<file path="src/rtl/gate_tt_sequencer.sv">
// gate_tt_sequencer
//   Self-test driver and checker for a 2-input basic-gates stage. On start it
//   drives {a_out,b_out} through 00,01,10,11 (idx = {a,b}). It waits
//   SETTLE_CYCLES edges after each drive edge, then captures the stage's
//   7-bit y output, logs it and compares it against the golden truth table.
//   It reports a sticky per-output error mask and a pass flag.
//
// Ports
//   clk       in   1   single clock, rising edge
//   rst       in   1   synchronous, active-high reset
//   start     in   1   begin a sweep; sampled only in IDLE or DONE
//   y_in      in   7   gate outputs: [0]~a [1]and [2]or [3]nand [4]nor [5]xor [6]xnor
//   a_out     out  1   gate input a (registered)
//   b_out     out  1   gate input b (registered)
//   busy      out  1   sweep in progress
//   done      out  1   sweep complete; held until next accepted start or rst
//   pass      out  1   err_mask==0, valid while done=1, otherwise 0
//   err_mask  out  7   sticky per-output mismatch flags
//   vec_idx   out  2   vector currently driven / being checked
//   y_log     out  28  captured y per vector, y_log[7*i +: 7] for vector i
module gate_tt_sequencer #(
  parameter int SETTLE_CYCLES = 2
) (
  input  logic        clk,
  input  logic        rst,
  input  logic        start,
  input  logic [6:0]  y_in,
  output logic        a_out,
  output logic        b_out,
  output logic        busy,
  output logic        done,
  output logic        pass,
  output logic [6:0]  err_mask,
  output logic [1:0]  vec_idx,
  output logic [27:0] y_log
);

  typedef enum logic [1:0] {
    IDLE    = 2'd0,
    SETTLE  = 2'd1,
    CAPTURE = 2'd2,
    DONE    = 2'd3
  } state_t;

  // With no settle time a drive edge leads straight into the capture cycle.
  localparam state_t     AFTER_DRIVE = (SETTLE_CYCLES == 0) ? CAPTURE : SETTLE;
  // Count value on which the last settle edge occurs.
  localparam logic [7:0] SETTLE_LAST = (SETTLE_CYCLES == 0) ? 8'd0 : 8'(SETTLE_CYCLES - 1);

  state_t      state_r;
  state_t      state_s;
  logic [7:0]  cnt_r;
  logic [7:0]  cnt_s;
  logic        a_s;
  logic        b_s;
  logic        busy_s;
  logic        done_s;
  logic        pass_s;
  logic [6:0]  err_s;
  logic [6:0]  cap_err_s;
  logic [1:0]  idx_s;
  logic [27:0] ylog_s;

  // Expected gate-stage output for vector idx = {a,b}.
  function automatic logic [6:0] golden(input logic [1:0] idx);
    logic [6:0] g;
    case (idx)
      2'd0:    g = 7'h59;
      2'd1:    g = 7'h2D;
      2'd2:    g = 7'h2C;
      2'd3:    g = 7'h46;
      default: g = 7'h00;
    endcase
    return g;
  endfunction

  // Next-state and next-output logic for the sweep FSM.
  always_comb begin
    state_s   = state_r;
    cnt_s     = cnt_r;
    a_s       = a_out;
    b_s       = b_out;
    busy_s    = busy;
    done_s    = done;
    pass_s    = pass;
    err_s     = err_mask;
    idx_s     = vec_idx;
    ylog_s    = y_log;
    // Error mask including the vector being captured this cycle; used both
    // for the sticky update and for the final pass decision.
    cap_err_s = err_mask | (y_in ^ golden(vec_idx));

    case (state_r)
      IDLE, DONE: begin
        if (start) begin
          state_s = AFTER_DRIVE;
          cnt_s   = 8'd0;
          a_s     = 1'b0;
          b_s     = 1'b0;
          busy_s  = 1'b1;
          done_s  = 1'b0;
          pass_s  = 1'b0;
          err_s   = 7'd0;
          idx_s   = 2'd0;
          ylog_s  = 28'd0;
        end else begin
          state_s = state_r;
        end
      end

      SETTLE: begin
        cnt_s = cnt_r + 8'd1;
        if (cnt_r == SETTLE_LAST) begin
          state_s = CAPTURE;
        end else begin
          state_s = SETTLE;
        end
      end

      CAPTURE: begin
        err_s = cap_err_s;
        for (int i = 0; i < 4; i++) begin
          if (vec_idx == 2'(i)) begin
            ylog_s[7*i +: 7] = y_in;
          end else begin
            ylog_s[7*i +: 7] = y_log[7*i +: 7];
          end
        end
        if (vec_idx != 2'd3) begin
          state_s      = AFTER_DRIVE;
          idx_s        = vec_idx + 2'd1;
          {a_s, b_s}   = vec_idx + 2'd1;
          cnt_s        = 8'd0;
        end else begin
          state_s = DONE;
          idx_s   = 2'd0;
          a_s     = 1'b0;
          b_s     = 1'b0;
          busy_s  = 1'b0;
          done_s  = 1'b1;
          pass_s  = (cap_err_s == 7'd0);
        end
      end

      default: begin
        state_s = IDLE;
      end
    endcase
  end

  // State and output registers; reset clears everything including partial results.
  always_ff @(posedge clk) begin
    if (rst) begin
      state_r  <= IDLE;
      cnt_r    <= 8'd0;
      a_out    <= 1'b0;
      b_out    <= 1'b0;
      busy     <= 1'b0;
      done     <= 1'b0;
      pass     <= 1'b0;
      err_mask <= 7'd0;
      vec_idx  <= 2'd0;
      y_log    <= 28'd0;
    end else begin
      state_r  <= state_s;
      cnt_r    <= cnt_s;
      a_out    <= a_s;
      b_out    <= b_s;
      busy     <= busy_s;
      done     <= done_s;
      pass     <= pass_s;
      err_mask <= err_s;
      vec_idx  <= idx_s;
      y_log    <= ylog_s;
    end
  end

endmodule

</file>
<file path="config.mk">
export PLATFORM = ihp-sg13g2
export DESIGN_NAME = gate_tt_sequencer
export DESIGN_NICKNAME = d
export VERILOG_FILES = /design/src/rtl/gate_tt_sequencer.sv
export SDC_FILE = /design/constraint.sdc
export NUM_CORES = 1
export LEC_CHECK = 0
export BUFFER_PORTS_ARGS = -buffer_cell sg13g2_buf_2
export CORE_MARGIN = 20
export CORE_UTILIZATION = 45
export CTS_CLUSTER_DIAMETER = 50
export DETAILED_ROUTE_END_ITERATION = 8
export PLACE_DENSITY = 0.71
export SLEW_MARGIN = 15
export SYNTH_ARGS = -nofsm -noshare
export SYNTH_HDL_FRONTEND = slang
export SYNTH_SLANG_ARGS = --single-unit
</file>
<file path="constraint.sdc">
create_clock -name clk -period 1.41 [get_ports clk]
set_input_delay 0.0705 -clock clk [delete_from_list [all_inputs] [get_ports clk]]
set_output_delay 0.0705 -clock clk [all_outputs]
set_load 0.02 [all_outputs]
</file>
==> metrics.md <==
| Metric | Value |
|---|---|
| Reg power frac | 0.720 |
| Root Driver | buf_4 |
| DR iter-0 viols | roughly 140 |
| Syn. warnings | 1 |
| Tap Cells | 0 |
| CTS max path bufs | 2 |
| Count of buffers from port buffering | a little over 50 |
| Post-cts gate resize count | 0 |
| Final Hold Fails | 0 |
| Reg2reg end | pass |
| Core Region | around 10,000 µm² |
| Gr usage total | 0.06493 |
| Routed vias | between 2,000 and 2,500 |
| Top delay family on crit path | flip-flops |
| Critical Path Stages | 5 |
| CP Buf/Inv Count | 1 |
| Crit path arrival time | 1.34 ns |
| R2R Path Start | a_out |
| Worst Setup EP | pass |
| Power Dens Cells | between 400 and 500 nW/µm² |
| Total negative slack | 0 ns |
| Max-fanout violation count | 0 |
| Number of fillers in the final layout | 570 |
| Vias in the first global route | around 2,300 |
| Setup violators final | 0 |
| Hold-fix buffers at CTS | 1 |
| P_int | 2.229 mW |
| Fin crit period | roughly 1.2 ns |
| Max-cap violations | 0 |
| #FFs+latches synth | 50 |
| Worst hold-check path type | in -> reg |
| WL/cell | around 23 µm |
| Grt ovf | 0 |
| Placer Congestion | about 0.53 |
| CP cell instances | buf_1 -> xor2_1 -> nand3b_1 -> a221oi_1 -> mux2_1 |
| Commonest non-fill, non-tap cell in the layout | buf_2 |
| R2R Setup Slk | around 0.2 ns |
| Clock Skew | ~0.0067 ns |
| Die area | roughly 20,000 µm² |
| Crit share post-route | 0.8580 |
| Crit path largest cell delay | approximately 0.26 ns |
| Commonest cells after routing, fill and taps aside | 51 x buf_2, 50 x dfrbpq_1, 50 x tiehi |
| Sw Pwr | 0.4570 mW |
| Gate Count Post-Synth | 287 |
| Ant. Diodes | 0 |
| Area Growth Syn to Fin | 20.30% |
| Slew Viols, Final | 0 |
| Die Ht | between 100 and 150 µm |
| Status | finished clean |
| Row cnt | 26 |
| Detailed Place HPWL | ~7400 µm |
| Synth unique cells | 32 |
| First-pass GRT wire length | around 15,000 µm |
| Die W | between 100 and 150 µm |
| Combinational Power Share | 0.067 |
| Ports | 52 |
| CP Class | reg -> reg |
| Clock network fraction of total power | 0.213 |
| CTS Buf Count | 9 |
| Total wire length | roughly 9400 µm |
| Reg2Reg Depth | 5 |
| Sw frac | 0.1702 |
| Leak Pwr | 293.5 nW |
| H-tree Lvls | 3 |
| Synth Flop Type | dfrbpq_1 |
| Critical Path Source Type | flip-flop |
| Post-CTS Setup Inserts | 0 |
| Clock Latency Late Sink | approximately 0.24 ns |
| Clock transition at path regs | approximately 0.050 ns |
| CP max FO | 8 |
| Critical Path Start | a_out |
| Fmax | roughly 0.83 GHz |
| Worst-margin pin slew | ~0.35 ns |
| Worst VDD drop | approximately 3900 µV |
| Final nets | 414 |
| Post-route antenna net violation count | 0 |
| Avg Vias per Cell | 5.453 |
| Seq/Total Area, Yosys | 0.5114 |
| Share of layout cells above drive strength 1 | 0.1912 |
| Largest net degree at the start of global routing | 9 |
| Initial antenna violation count | 0 |
| Pre-Repair DR Iteration Count | 4 |
| CTS tree | built |
| DR DRC count | 0 |
| Avg Cell Area, Syn | roughly 17 µm² |
| Mapped cell area | 4790 µm² |
| Clk sinks | 50 |
| Slew margin rel. | 0.8596 |
| Slowest cell on the critical path | dfrbpq_1 |
| Worst Path Required | ~1.5 ns |
| Unrepaired setup endpoints after global routing | no |
| CP Capture Type | flip-flop |
| Initial Util | 0.4745 |
| Total Power | about 2.7 mW |
[sequential cells by signal, summed over array words and instances, names as in the netlist]
register / count
y_log: 28
cnt_r: 8
err_mask: 7
state_r: 2
a_out: 1
busy: 1
done: 1
pass: 1
vec_idx: 1
[kinds of logic after synthesis]
| kind of cell | Yosys count | share of synthesized area |
|---|---|---|
| and+or+nand+nor | 136 | 0.2508 |
| AOI/OAI and AO/OA | 53 | 0.1049 |
| DFF | 50 | 0.5114 |
| buffers and inverters | 24 | 0.05038 |
| muxes | 15 | 0.05682 |
| xor gates and xnor gates | 8 | 0.02424 |
| other | 1 | 0.001515 |
[worst min-delay path by stage]
stage	from	end	slack (ns)	cells after the start
2_1_floorplan	y_in[0]	y_log[21]	0.18	2
3_3_place_gp	rst	done	0.23	2
3_5_place_dp	rst	done	0.23	2
4_1_cts	y_in[4]	y_log[25]	0.05	3
5_1_grt	y_in[4]	y_log[25]	0.04	3
6_report	y_in[0]	y_log[21]	0.05	3
[synth_stat cells (6+ instances only)]
library cell,number,area (µm²)
o21ai_1,11,99.79
nor2_2,10,108.9
nand3b_1,6,76.20
inv_1,6,32.66
nand3_1,21,190.5
a21oi_1,35,317.5
mux2_1,15,272.2
nor2_1,28,203.2
buf_1,8,58.06
or2_1,7,63.50
nand2_1,32,232.2
nor3_1,7,63.50
dfrbpq_1,50,2449
[worst reg2reg max path, stage delays in order, from the launching register on]
cell and delay (ns):
dfrbpq_1 0.26, buf_1 0.17, xor2_1 0.26, nand3b_1 0.13, a221oi_1 0.16, mux2_1 0.13
[power groups by stage]
stage               registers, mW  clock network [mW]  logic, mW
finish                       1.93               0.573      0.180
detailed placement           1.96                   0      0.175
global placement             1.96                   0      0.175
CTS                          1.93               0.593      0.177
floorplan                    1.96                   0      0.121
global route                 1.93               0.648      0.200
[layer usage]
metal | up-vias | global-route usage | routed length [µm]
Metal5 | - | 0 | 0
Metal4 | 0 | 0 | 163
Metal3 | 33 | 0.1115 | 4516
Metal2 | 985 | 0.1526 | 4675
Metal1 | 1207 | - | -
[layout make-up]
class / count / area [µm²] / share of cell area
Clock inverter: 6 / 32.66 / 0.005668
Sequential cell: 50 / 2449 / 0.4251
Inverter: 8 / 47.17 / 0.008186
Tie cell: 50 / 362.9 / 0.06297
Multi-Input combinational cell: 212 / 2092 / 0.3630
Clock buffer: 9 / 130.6 / 0.02267
Timing Repair Buffer: 73 / 647.7 / 0.1124
[through the flow]
stage / setup WS, ns / utilization / hold WS [ns] / cell area, µm² / std cells
CTS: 0.2293 / 0.5708 / 0.04670 / 5763 / 408
finish: 0.2003 / 0.5708 / 0.05481 / 5763 / 408
detailed placement: 0.2445 / 0.5530 / 0.2318 / 5583 / 392
global placement: 0.3069 / 0.5530 / 0.2280 / 5583 / 392
floorplan: 0.3845 / - / 0.1844 / 5146 / 336
global route: 0.1441 / 0.5708 / 0.04247 / 5763 / 408
(Power assumes the default switching activity.)
